<file path="src/rtl/clock_rate_ctrl_if.sv">
`default_nettype none
// ============================================================================
// Module      : clock_rate_ctrl_if
// Description : Signal bundle between the board push-buttons, the speed
//               controller and the CPU clock divider.
//               master : controller side (reads buttons, drives divider)
//               slave  : environment side (drives buttons, reads divider)
// Signals     : btn_faster, btn_slower, btn_default - raw buttons, active-high
//               div_ratio [31:0] - divide ratio to the divider, always >= 1
//               div_rst          - active-high reset strobe to the divider
//               level [2:0]      - current speed level, 0 = fastest
//               at_min / at_max  - level at the fast / slow end of the table
// Revision    : 1.0 - initial release
// ============================================================================
interface clock_rate_ctrl_if;
  logic        btn_faster;
  logic        btn_slower;
  logic        btn_default;
  logic [31:0] div_ratio;
  logic        div_rst;
  logic [2:0]  level;
  logic        at_min;
  logic        at_max;

  modport master (
    input  btn_faster, btn_slower, btn_default,
    output div_ratio, div_rst, level, at_min, at_max
  );

  modport slave (
    output btn_faster, btn_slower, btn_default,
    input  div_ratio, div_rst, level, at_min, at_max
  );
endinterface
`default_nettype wire

</file>
<file path="src/rtl/clock_rate_ctrl.sv">
`default_nettype none
// ============================================================================
// Module      : clock_rate_ctrl
// Description : Run-time speed selector for the CPU clock divider. Debounces
//               three raw buttons (faster / slower / default), steps a speed
//               level through a power-of-two ratio table and strobes the
//               divider's reset for two cycles on every ratio change so the
//               divider never keeps counting toward a stale, larger ratio.
// Ports       : clock - system clock
//               reset - asynchronous, active-high
//               bus   - clock_rate_ctrl_if.master (buttons in, divider out)
// Revision    : 1.0 - initial release
// ============================================================================
module clock_rate_ctrl #(
  parameter int DEBOUNCE_CYCLES = 1000000,
  parameter int RATIO_BASE      = 1,
  parameter int STEP_SHIFT      = 3,
  parameter int N_LEVELS        = 8,
  parameter int RESET_LEVEL     = 4
) (
  input  logic               clock,
  input  logic               reset,
  clock_rate_ctrl_if.master  bus
);

  localparam int               CNT_W     = (DEBOUNCE_CYCLES > 1) ? $clog2(DEBOUNCE_CYCLES) : 1;
  localparam logic [CNT_W-1:0] CNT_LAST  = CNT_W'(DEBOUNCE_CYCLES - 1);
  localparam logic [2:0]       LVL_RESET = 3'(RESET_LEVEL);
  localparam logic [2:0]       LVL_MAX   = 3'(N_LEVELS - 1);

  // Ratio table entry for a level, computed as a plain 32-bit shift.
  function automatic logic [31:0] ratio_of(input logic [2:0] lvl);
    ratio_of = 32'(RATIO_BASE) << (STEP_SHIFT * int'(lvl));
  endfunction

  // --------------------------------------------------------------------------
  // Input path: synchronizer, debounce and press detection per button.
  // Bit order: 0 = faster, 1 = slower, 2 = default.
  // --------------------------------------------------------------------------
  logic [2:0] btn_raw;
  logic [2:0] press;

  assign btn_raw = {bus.btn_default, bus.btn_slower, bus.btn_faster};

  genvar gi;
  generate
    for (gi = 0; gi < 3; gi++) begin : g_btn
      logic             sync1;
      logic             sync2;
      logic             stable;
      logic             stable_d;
      logic             pulse;
      logic [CNT_W-1:0] cnt;

      always_ff @(posedge clock or posedge reset) begin
        if (reset) begin
          sync1    <= 1'b0;
          sync2    <= 1'b0;
          stable   <= 1'b0;
          stable_d <= 1'b0;
          pulse    <= 1'b0;
          cnt      <= '0;
        end else begin
          sync1    <= btn_raw[gi];
          sync2    <= sync1;
          stable_d <= stable;
          // Only a rising edge of the debounced level is an event.
          pulse    <= stable & ~stable_d;
          if (sync2 == stable) begin
            cnt <= '0;
          end else if (cnt == CNT_LAST) begin
            stable <= sync2;
            cnt    <= '0;
          end else begin
            cnt <= cnt + 1'b1;
          end
        end
      end

      assign press[gi] = pulse;
    end
  endgenerate

  // --------------------------------------------------------------------------
  // Level FSM
  // --------------------------------------------------------------------------
  typedef enum logic [1:0] {
    IDLE   = 2'd0,
    APPLY  = 2'd1,
    SETTLE = 2'd2
  } state_t;

  state_t      state, state_nx;
  logic [2:0]  level_r, level_nx;
  logic [31:0] ratio_r, ratio_nx;
  logic        rst_r, rst_nx;
  logic        min_r, max_r;
  logic [2:0]  target;

  // Arbitration default > slower > faster; the lower-priority events are
  // simply discarded. Saturation makes an out-of-range step a no-op.
  always_comb begin
    target = level_r;
    if (press[2]) begin
      target = LVL_RESET;
    end else if (press[1]) begin
      target = (level_r == LVL_MAX) ? level_r : level_r + 3'd1;
    end else if (press[0]) begin
      target = (level_r == 3'd0) ? level_r : level_r - 3'd1;
    end
  end

  always_comb begin
    state_nx = state;
    level_nx = level_r;
    ratio_nx = ratio_r;
    rst_nx   = 1'b0;
    case (state)
      IDLE: begin
        if (target != level_r) begin
          state_nx = APPLY;
          level_nx = target;
          ratio_nx = ratio_of(target);
          rst_nx   = 1'b1;
        end
      end
      APPLY: begin
        state_nx = SETTLE;
        rst_nx   = 1'b1;
      end
      SETTLE: begin
        state_nx = IDLE;
      end
      default: begin
        state_nx = IDLE;
      end
    endcase
  end

  always_ff @(posedge clock or posedge reset) begin
    if (reset) begin
      state   <= IDLE;
      level_r <= LVL_RESET;
      ratio_r <= ratio_of(LVL_RESET);
      rst_r   <= 1'b1;
      min_r   <= (LVL_RESET == 3'd0);
      max_r   <= (LVL_RESET == LVL_MAX);
    end else begin
      state   <= state_nx;
      level_r <= level_nx;
      ratio_r <= ratio_nx;
      rst_r   <= rst_nx;
      min_r   <= (level_nx == 3'd0);
      max_r   <= (level_nx == LVL_MAX);
    end
  end

  assign bus.level     = level_r;
  assign bus.div_ratio = ratio_r;
  assign bus.div_rst   = rst_r;
  assign bus.at_min    = min_r;
  assign bus.at_max    = max_r;

endmodule
`default_nettype wire

</file>
<file path="src/flat_wrapper.sv">
// flat-port wrapper written by rule: the top's interface ports become plain ports
module clock_rate_ctrl_flat 
#(
  parameter int DEBOUNCE_CYCLES = 1000000,
  parameter int RATIO_BASE      = 1,
  parameter int STEP_SHIFT      = 3,
  parameter int N_LEVELS        = 8,
  parameter int RESET_LEVEL     = 4
)
  (clock, reset, bus_btn_faster, bus_btn_slower, bus_btn_default, bus_div_ratio, bus_div_rst, bus_level, bus_at_min, bus_at_max);
  clock_rate_ctrl_if bus_i ();
  input  logic clock;
  input  logic reset;
  input wire logic [$bits(bus_i.btn_faster)-1:0] bus_btn_faster;
  input wire logic [$bits(bus_i.btn_slower)-1:0] bus_btn_slower;
  input wire logic [$bits(bus_i.btn_default)-1:0] bus_btn_default;
  output wire logic [$bits(bus_i.div_ratio)-1:0] bus_div_ratio;
  output wire logic [$bits(bus_i.div_rst)-1:0] bus_div_rst;
  output wire logic [$bits(bus_i.level)-1:0] bus_level;
  output wire logic [$bits(bus_i.at_min)-1:0] bus_at_min;
  output wire logic [$bits(bus_i.at_max)-1:0] bus_at_max;
  assign bus_i.btn_faster = bus_btn_faster;
  assign bus_i.btn_slower = bus_btn_slower;
  assign bus_i.btn_default = bus_btn_default;
  assign bus_div_ratio = bus_i.div_ratio;
  assign bus_div_rst = bus_i.div_rst;
  assign bus_level = bus_i.level;
  assign bus_at_min = bus_i.at_min;
  assign bus_at_max = bus_i.at_max;
  clock_rate_ctrl #(.DEBOUNCE_CYCLES(DEBOUNCE_CYCLES), .RATIO_BASE(RATIO_BASE), .STEP_SHIFT(STEP_SHIFT), .N_LEVELS(N_LEVELS), .RESET_LEVEL(RESET_LEVEL)) u_core (.clock(clock), .reset(reset), .bus(bus_i));
endmodule
</file>
<file path="config.mk">
export PLATFORM = ihp-sg13g2
export DESIGN_NAME = clock_rate_ctrl_flat
export DESIGN_NICKNAME = d
export VERILOG_FILES = /design/src/rtl/clock_rate_ctrl_if.sv /design/src/rtl/clock_rate_ctrl.sv /design/src/flat_wrapper.sv
export SDC_FILE = /design/constraint.sdc
export NUM_CORES = 1
export LEC_CHECK = 0
export BUFFER_PORTS_ARGS = -buffer_cell sg13g2_buf_4
export CAP_MARGIN = 20
export CORE_UTILIZATION = 45
export DETAILED_ROUTE_END_ITERATION = 16
export GPL_TIMING_DRIVEN = 1
export PLACE_DENSITY = 0.71
export RECOVER_POWER = 100
export SYNTH_ARGS = -nofsm -noshare
export SYNTH_HDL_FRONTEND = slang
export SYNTH_SLANG_ARGS = --single-unit
</file>
<file path="constraint.sdc">
create_clock -name clock -period 4.8 [get_ports clock]
set_input_delay 0.72 -clock clock [delete_from_list [all_inputs] [get_ports clock]]
set_output_delay 0.72 -clock clock [all_outputs]
set_load 0.01 [all_outputs]
</file>
* Word-level counts from Yosys, hierarchy flattened *
Index checks and enable logic that the tools add are counted.

word-level totals
  register bits = 115
  input port bits = 5
  output and inout port bits = 38
  word-level logic and storage cells = 75

operators by class
  $add $sub $neg = 5
  multiply operators = 1
  equal/unequal tests = 11
  shift operators = 1
  muxes and demuxes = 17
  bitwise operators = 9
  reduce and logical (&&, ||, !) cells = 7

operator list
  cell                     number
  $mux W20                 6
  $add A20 B1 Y20 const B  3
  $eq A20 B20 Y1 const B   3
  $shl A1 B32 Y32 const A  1
  $mux W3                  7
  $reduce_and A2 Y1        4
  $eq A3 B3 Y1 const B     2
  $logic_not A3 Y1         2
  $not A1 Y1               6
  $mul A2 B3 Y5 const A    1
  $pmux W2 S2              1
  $add A3 B1 Y3 const B    1
  $and A1 B1 Y1            3
  $eq A1 B1 Y1             3
  $ne A3 B3 Y1             1
  $sub A3 B1 Y3 const B    1
  $eq A2 B1 Y1 const B     1
  $logic_not A2 Y1         1
  $mux W2                  1
  $ne A2 B1 Y1 const B     1
  $pmux W1 S2              1
  $mux W1                  1

* Logic depth before layout (Yosys ltp) *
Gate-level depths: netlist of the first run.

  depth in word-level cells = 9
  mapped depth = 7
  mapped depth without buffers = 5

* Worst setup path after synthesis of the first run *
No wires, ideal clock.

  kind = reg-to-reg
  from = register u_core.g_btn[0].cnt[1]
  to = register u_core.g_btn[0].cnt[18]
  library setup time = 0.128 ns
  arrival time = 1.103 ns
  required time = 4.672 ns
  path slack = 3.568 ns
  stages on the path, launching flop included = 6
  clock period less this slack = 1.232 ns
  cells stage by stage = dfrbpq_1 -> nand4_1 -> nor3_2 -> nand4_1 -> or3_1 -> a21oi_1

between the ends
  cells in the longest elaborated chain, start to end = 3

RTL lines
  item                                               RTL line                                      source
  start, declared                                    clock_rate_ctrl.sv:53                         logic [CNT_W-1:0] cnt;
  start signal, assigned                             clock_rate_ctrl.sv:75                         cnt <= cnt + 1'b1;
  $add A20 B1 Y20 or $eq A20 B20 Y1 (tied branches)  clock_rate_ctrl.sv:75, clock_rate_ctrl.sv:71
  $mux W20 (*)                                       clock_rate_ctrl.sv:71                         end else if (cnt == CNT_LAST) begin
  $mux W20 (*)                                       clock_rate_ctrl.sv:69                         if (sync2 == stable) begin

Mark *: on every way between the ends. The rest lies on a longest branch, timed or not.
A chain may end at the register's enable or synchronous reset.

* Final worst setup path of the first run *
  from = register u_core.level_r[2], in the netlist u_core.bus.level[2]
  to = output port bus_level[2]

RTL lines
  item                    RTL line                source
  start, declared         clock_rate_ctrl.sv:94   logic [2:0] level_r, level_nx;
  start signal, assigned  clock_rate_ctrl.sv:150  level_r <= level_nx;
  end, declared           flat_wrapper.sv:19      output wire logic [$bits(bus_i.level)-1:0] bus_level;

No word-level cell between the ends.

==> run metrics, run 1 <==
Seq. cell area=0.00446 mm²; post-route clock period utilization=35.4%; ratio of total power to cell area=178 mW/mm²; unrepaired setup endpoints after global routing=no; sequential group share of total power=69.0%; number of buffers added on ports=18; initial detailed-routing violation count=165; area added between synthesis and finish=9.53%; global placer's final weighted congestion=0.474; Die H=166 µm; total power=1.50 mW; Post-CTS Setup Repair Bufs=0; non-filler instance count after layout=483; flops & latches, synth=91; maximum number of buffers from clock root to sink=2; leftover overflow at the end of global routing=0; DIE WIDTH=166 µm; count of final setup violators=0; sort of element at the start of the critical path=flop; DIE AREA=0.0275 mm²; total count of max-transition violations in the final report=0; leading post-synthesis cells by instance count=sg13g2_dfrbpq_1, sg13g2_nor2_1, sg13g2_xor2_1, sg13g2_buf_1; Post-Syn Area=0.00771 mm²; net count reported at finish=485; post-route antenna net violation count=0; placed cell count=461; initial standard-cell utilization of the core=46.0%; achievable clock frequency=588 MHz; fraction of power consumed by combinational cells=1.9%; number of tapcells=0; # diodes=0; gr usage total=5.19%; largest net degree at the start of global routing=17; Filler cells=953; status=finished with violations; top fanout value on the critical path=7; count of unresolved DRC violations after routing=0; insertion delay to the later sink of the worst-skew pair=0.34 ns; clock tree root buffer cell=sg13g2_buf_4; Critical Path AT=0.98 ns; clock-pin slew on the worst setup and hold paths=0.03 ns; Ys Warns=1; detailed-route wire length per cell=20.7 µm; number of hold-slack violations in the final timing report=0; master of the slowest instance on the critical path=sg13g2_dlygate4sd2_1; violations in the final reports=fanout limit; Max H-tree Level=4; mean cell area of the mapped netlist=18.1 µm²; most common flop cell mapped by yosys=sg13g2_dfrbpq_1; category of the worst setup path capture point=primary output; Final min period=1.70 ns; switch share=13.9%; global-route wire length before repair=17100 µm; crit path cell chain=inv_1, dlygate4sd2_1; hold buffer count at CTS=0; sequential fraction of the synthesis area=57.8%; net load switching power=208 µW; number of global-route vias before repair=2955; first-pass detailed-route iteration total=5; fraction of final layout cells sized beyond drive strength 1=3.52%; clock group share of total power=29.1%; I/O Pins=43; max capacitance violation total=0; synthesized instance count=427; class of the tightest hold or removal check=reg -> reg; clock skew=0.00458 ns; IR Drop Worst-Case VDD=1.91 mV; internal power=1.29 mW; number of instances resized during post-cts repair=0; TritonCTS clock tree=built; Area contributors post-synth=sg13g2_dfrbpq_1, sg13g2_nor2_1, sg13g2_xor2_1; Core Footprint=0.0168 mm²; kind of cell with the highest combined delay on the critical path=buffers and inverters; cell type with the largest total area after synthesis=sg13g2_dfrbpq_1; multi-input gate area in the final layout=0.00289 mm²; headroom to the max-slew limit=74.3%; transition time at the pin with the least slew margin=0.644 ns; library cells used by synthesis=28; antenna violations before repair=0; post-route setup TNS=0 ns; Worst EP required=4.08 ns; top cell type's share of synthesized area=57.8%; total buffers and inverters traversed by the critical path=2; clk sinks=91; Design Area, Final=0.00845 mm²; Post-DP HPWL=7370 µm; total detailed-routing wirelength=10000 µm; site row count=34; Leak=557 nW; post-DR vias/cell=5.83; biggest cell delay along the critical path=0.27 ns; number of vias in the routed layout=2814; TritonCTS Buffers=17; instance area after placement=0.00809 mm²; number of max-fanout violations in the final report=1; Worst Setup Path Type=reg -> out; most frequently used cell type in the post-synthesis netlist=sg13g2_dfrbpq_1
[worst register-to-register path, delay by kind of cell, from the launching register on]
kind / cells / stage delay [ns]
simple gates: 4 / 1.20
flops: 1 / 0.22
compound gates: 1 / 0.08
[final cells by class]
cell class,count,share of cell area (%)
clock inverter,5,0.322
inverter,20,1.29
sequential,91,52.8
multi-input combinational,285,34.2
timing repair buffer,41,4.73
tie,24,2.06
clock buffer,17,4.64
[layout by cell type (no fill, tap or decap), types with 12 or more instances in the layout]
master                synthesis  final
sg13g2_nand2b_1              12     12
sg13g2_tielo                  1     24
sg13g2_buf_1                 30     27
sg13g2_nor2_1                72     73
sg13g2_xnor2_1               25     25
sg13g2_dfrbpq_1              91     91
sg13g2_nand4_1               16     16
sg13g2_nand2_1               25     25
sg13g2_dlygate4sd2_1          0     14
sg13g2_nand3_1               23     23
sg13g2_inv_1                 20     25
sg13g2_o21ai_1               18     18
sg13g2_xor2_1                33     33
sg13g2_buf_8                  0     16
[kinds of logic (layout without fill, tap and decap cells)]
logic type | after synthesis | after routing | synth area share [%]
simple gates | 193 | 193 | 22.2
flops | 91 | 91 | 57.8
xor+xnor | 58 | 58 | 10.9
buf+inv | 50 | 83 | 4.24
compound gates | 30 | 30 | 3.76
mux | 4 | 4 | 0.941
other cells | 1 | 24 | 0.0941
[metrics by stage]
stage                     hold WS, ns  utilization, %  setup slack, ns
after CTS                       0.198            50.7             3.23
after global placement          0.187            48.2             2.96
after global routing            0.203            50.3             2.95
after floorplan                 0.184               -             2.30
after detailed placement        0.188            48.2             2.93
final                           0.196            50.3             3.10
[worst paths after layout]
check | start | end | slack, ns | cells past startpoint
min in group asynchronous | reset | u_core.g_btn[0].cnt[4] | 0.94 | 3
min | u_core.g_btn[2].sync1 | u_core.g_btn[2].sync2 | 0.20 | 0
min reg2reg | u_core.g_btn[2].sync1 | u_core.g_btn[2].sync2 | 0.20 | 0
max in group asynchronous | reset | u_core.g_btn[2].stable_d | 3.16 | 6
max | u_core.bus.level[2] | bus_level[2] | 3.10 | 2
max reg2reg | u_core.g_btn[0].cnt[1] | u_core.g_btn[0].cnt[18] | 3.17 | 5
[power groups by stage]
stage | Combinational, mW | Clock [mW] | Sequential, mW
final | 0.0279 | 0.437 | 1.04
after global routing | 0.0319 | 0.472 | 1.04
after floorplan | 0.0231 | 0 | 1.05
after CTS | 0.0281 | 0.448 | 1.04
after global placement | 0.0275 | 0 | 1.05
after detailed placement | 0.0279 | 0 | 1.05
[routing by layer]
layer	global-route usage, %	wire [µm]	vias to the layer above
Metal5	0	0	-
Metal3	8.01	4360	27
Metal1	-	-	1552
Metal4	0.0329	85	0
Metal2	13.3	5570	1235
[flip-flops by register name, indices dropped and copies added (netlist names)]
| signal | cells |
|---|---|
| u_core.g_btn.cnt | 60 |
| u_core.bus.div_ratio | 8 |
| u_core.bus.level | 3 |
| u_core.g_btn.pulse | 3 |
| u_core.g_btn.stable | 3 |
| u_core.g_btn.stable_d | 3 |
| u_core.g_btn.sync1 | 3 |
| u_core.g_btn.sync2 | 3 |
| u_core.state | 2 |
| u_core.bus.at_max | 1 |
| u_core.bus.at_min | 1 |
| u_core.bus.div_rst | 1 |
Power figures use the tool's default switching activity.
==> inputs of run 2 (changes only) <==
Settings changed: ABC_AREA set to 1.
Clock period 4.8 ns to 1.7 ns, I/O delays scaled along.
==> run metrics, run 2 <==
violations in the final reports=fanout limit (unchanged); number of tapcells=0 (unchanged); Leak=500 nW (was 557 nW); detailed-route wire length per cell=19.3 µm (was 20.7 µm); achievable clock frequency=621 MHz; Final min period=1.61 ns; internal power=3.65 mW (was 1.29 mW); Ys Warns=1 (unchanged); top cell type's share of synthesized area=59.8% (was 57.8%); post-route setup TNS=0 ns (unchanged); initial standard-cell utilization of the core=46.6% (was 46.0%); post-route antenna net violation count=0 (unchanged); global placer's final weighted congestion=0.461 (was 0.474); placed cell count=501 (was 461); Post-DP HPWL=7890 µm (was 7370 µm); net count reported at finish=562 (was 485); insertion delay to the later sink of the worst-skew pair=0.33 ns (was 0.34 ns); Design Area, Final=0.00865 mm² (was 0.00845 mm²); switch share=13.7% (was 13.9%); most common flop cell mapped by yosys=sg13g2_dfrbpq_1 (unchanged); post-route clock period utilization=94.7%; class of the tightest hold or removal check=reg -> reg (unchanged); clk sinks=91 (unchanged); number of hold-slack violations in the final timing report=0 (unchanged); DIE AREA=0.0268 mm² (was 0.0275 mm²); most frequently used cell type in the post-synthesis netlist=sg13g2_dfrbpq_1 (unchanged); Area contributors post-synth=sg13g2_dfrbpq_1, sg13g2_nor2_1, sg13g2_nor3_1 (was sg13g2_dfrbpq_1, sg13g2_nor2_1, sg13g2_xor2_1); count of unresolved DRC violations after routing=0 (unchanged); largest net degree at the start of global routing=17 (unchanged); TritonCTS clock tree=built (unchanged); number of max-fanout violations in the final report=1 (unchanged); total count of max-transition violations in the final report=0 (unchanged); library cells used by synthesis=25 (was 28); clock group share of total power=29.0% (was 29.1%); max FFs per register=60 (unchanged); sequential group share of total power=69.0% (about the same); Die H=164 µm (was 166 µm); gr usage total=5.55% (was 5.19%); Core Footprint=0.0160 mm² (was 0.0168 mm²); number of global-route vias before repair=3078 (was 2955); total detailed-routing wirelength=10800 µm (was 10000 µm); number of buffers added on ports=18 (unchanged); first-pass detailed-route iteration total=5 (unchanged); leading post-synthesis cells by instance count=sg13g2_dfrbpq_1, sg13g2_nor2_1, sg13g2_inv_1, sg13g2_nor3_1, sg13g2_nand2_1 (was sg13g2_dfrbpq_1, sg13g2_nor2_1, sg13g2_xor2_1, sg13g2_buf_1); site row count=33 (was 34); transition time at the pin with the least slew margin=0.281 ns (was 0.644 ns); register bank with the most flops=u_core.g_btn.cnt (unchanged); IR Drop Worst-Case VDD=6.21 mV (was 1.91 mV); leftover overflow at the end of global routing=0 (unchanged); status=finished with violations (unchanged); flops & latches, synth=91 (unchanged); Critical Path AT=1.82 ns (was 0.98 ns); Max H-tree Level=4 (unchanged); mean cell area of the mapped netlist=16.5 µm² (was 18.1 µm²); Worst EP required=1.91 ns (was 4.08 ns); headroom to the max-slew limit=88.8% (was 74.3%); Worst Setup Path Type=reg -> reg (was reg -> out); TritonCTS Buffers=17 (unchanged); most common cell after layout, fill and taps aside=sg13g2_dfrbpq_1 (unchanged); max capacitance violation total=0 (unchanged); number of vias in the routed layout=3097 (was 2814); net load switching power=580 µW (was 208 µW); sort of element at the start of the critical path=flop (unchanged); final worst hold slack=0.194 ns (was 0.196 ns); clock tree root buffer cell=sg13g2_buf_4 (unchanged); FF-to-FF setup slack=0.09 ns (was 3.17 ns); clock skew=0.00375 ns (was 0.00458 ns); clock-pin slew on the worst setup and hold paths=0.03 ns (about the same); unrepaired setup endpoints after global routing=yes (was no); count of final setup violators=0 (unchanged); ratio of total power to cell area=489 mW/mm² (was 178 mW/mm²); # diodes=0 (unchanged); DIE WIDTH=164 µm (was 166 µm); fraction of power consumed by combinational cells=2.1% (was 1.9%); I/O Pins=43 (unchanged); maximum number of buffers from clock root to sink=2 (unchanged); instance area after placement=0.00795 mm² (was 0.00809 mm²); category of the worst setup path capture point=flop (was primary output); post-DR vias/cell=5.53 (was 5.83); synthesized instance count=451 (was 427); non-filler instance count after layout=560 (was 483); fraction of final layout cells sized beyond drive strength 1=9.29% (was 3.52%); antenna violations before repair=0 (unchanged); area added between synthesis and finish=16.1% (was 9.53%); Post-Syn Area=0.00746 mm² (was 0.00771 mm²); global-route wire length before repair=17500 µm (was 17100 µm); sequential fraction of the synthesis area=59.8% (was 57.8%); most frequent cells in the layout=sg13g2_dfrbpq_1, sg13g2_nor2_1, sg13g2_buf_1, sg13g2_inv_1, sg13g2_nor3_1 (was sg13g2_dfrbpq_1, sg13g2_nor2_1, sg13g2_xor2_1, sg13g2_buf_1); cell type with the largest total area after synthesis=sg13g2_dfrbpq_1 (unchanged); initial detailed-routing violation count=201 (was 165); top fanout value on the critical path=4 (was 7)
[run 2: cell types whose count changed in the layout (fill, tap and decap cells not counted), moves of 14 or more]
cell,change
sg13g2_inv_1,+44
sg13g2_nor3_1,+44
sg13g2_buf_1,+44
sg13g2_xnor2_1,-25
sg13g2_xor2_1,-28
sg13g2_nand2_1,+14
[run 2: area by class of cell]
| type | instances | area [µm²] |
|---|---|---|
| Fill cell | 877 | 7330 |
| Sequential cell | 91 | 4460 |
| Multi-Input combinational cell | 267 | 2440 |
| Timing Repair Buffer | 91 | 800 |
| Clock buffer | 17 | 392 |
| Inverter | 65 | 356 |
| Tie cell | 24 | 174 |
| Clock inverter | 5 | 27.2 |
[run 2: cells by family (layout without fill, tap and decap cells)]
kind of cell,count (synthesis),after routing,synth area share [%]
other cells,1,24,0.0973
mux,3,3,0.730
simple gates,233,233,27.7
xor+xnor,5,5,0.973
compound gates,26,26,3.31
buf+inv,92,178,7.37
flops,91,91,59.8
[run 2: power groups by stage]
stage	sequential [mW]	clock, mW	combinational [mW]
final	2.92	1.22	0.0869
after global routing	2.91	1.34	0.0999
after CTS	2.91	1.26	0.0846
after detailed placement	2.95	0	0.0825
after global placement	2.94	0	0.0802
after floorplan	2.94	0	0.0654
[run 2: metrics by stage]
stage	utilization [%]	total power [mW]	setup slack, ns
after CTS	52.5	4.26	0.0720
final	54.1	4.23	0.0895
after floorplan	-	3.01	0.151
after global placement	49.8	3.02	0.157
after global routing	54.1	4.35	-0.0308
after detailed placement	49.8	3.03	0.0784
[run 2: final timing paths]
check / depth (start not counted) / end / startpoint
max: 11 / u_core.g_btn[2].cnt[19] / u_core.g_btn[2].cnt[0]
min: 0 / u_core.g_btn[0].sync2 / u_core.g_btn[0].sync1
max reg2reg: 11 / u_core.g_btn[2].cnt[19] / u_core.g_btn[2].cnt[0]
min reg2reg: 0 / u_core.g_btn[0].sync2 / u_core.g_btn[0].sync1
max in group asynchronous: 4 / u_core.g_btn[2].cnt[9] / reset
min in group asynchronous: 2 / u_core.bus.at_min / reset
[run 2: worst max-delay path, stage by stage, from the launching register on]
cell             delay (ns)
sg13g2_dfrbpq_1        0.21
sg13g2_nand2_2         0.08
sg13g2_nor3_2          0.12
sg13g2_nand4_1         0.16
sg13g2_nor3_2          0.10
sg13g2_nand3_1         0.13
sg13g2_nor3_2          0.11
sg13g2_nand3_1         0.18
sg13g2_nor3_2          0.19
sg13g2_nand2_2         0.09
sg13g2_nand2b_2        0.04
sg13g2_nor2b_2         0.09
[run 2: what timing repair did]
item,4_1_cts,5_1_grt
resized for setup,0,8
hold buffers,1,2
endpoints found under the setup margin,0,15
setup buffers,0,34
endpoints found under the hold margin,1,2
[run 2: routing by layer]
| layer | routed length [µm] | global-route usage [%] | vias up |
|---|---|---|---|
| Metal5 | 0 | 0 | - |
| Metal4 | 172 | 0 | 0 |
| Metal3 | 4650 | 8.80 | 36 |
| Metal2 | 5960 | 13.9 | 1370 |
| Metal1 | - | - | 1691 |
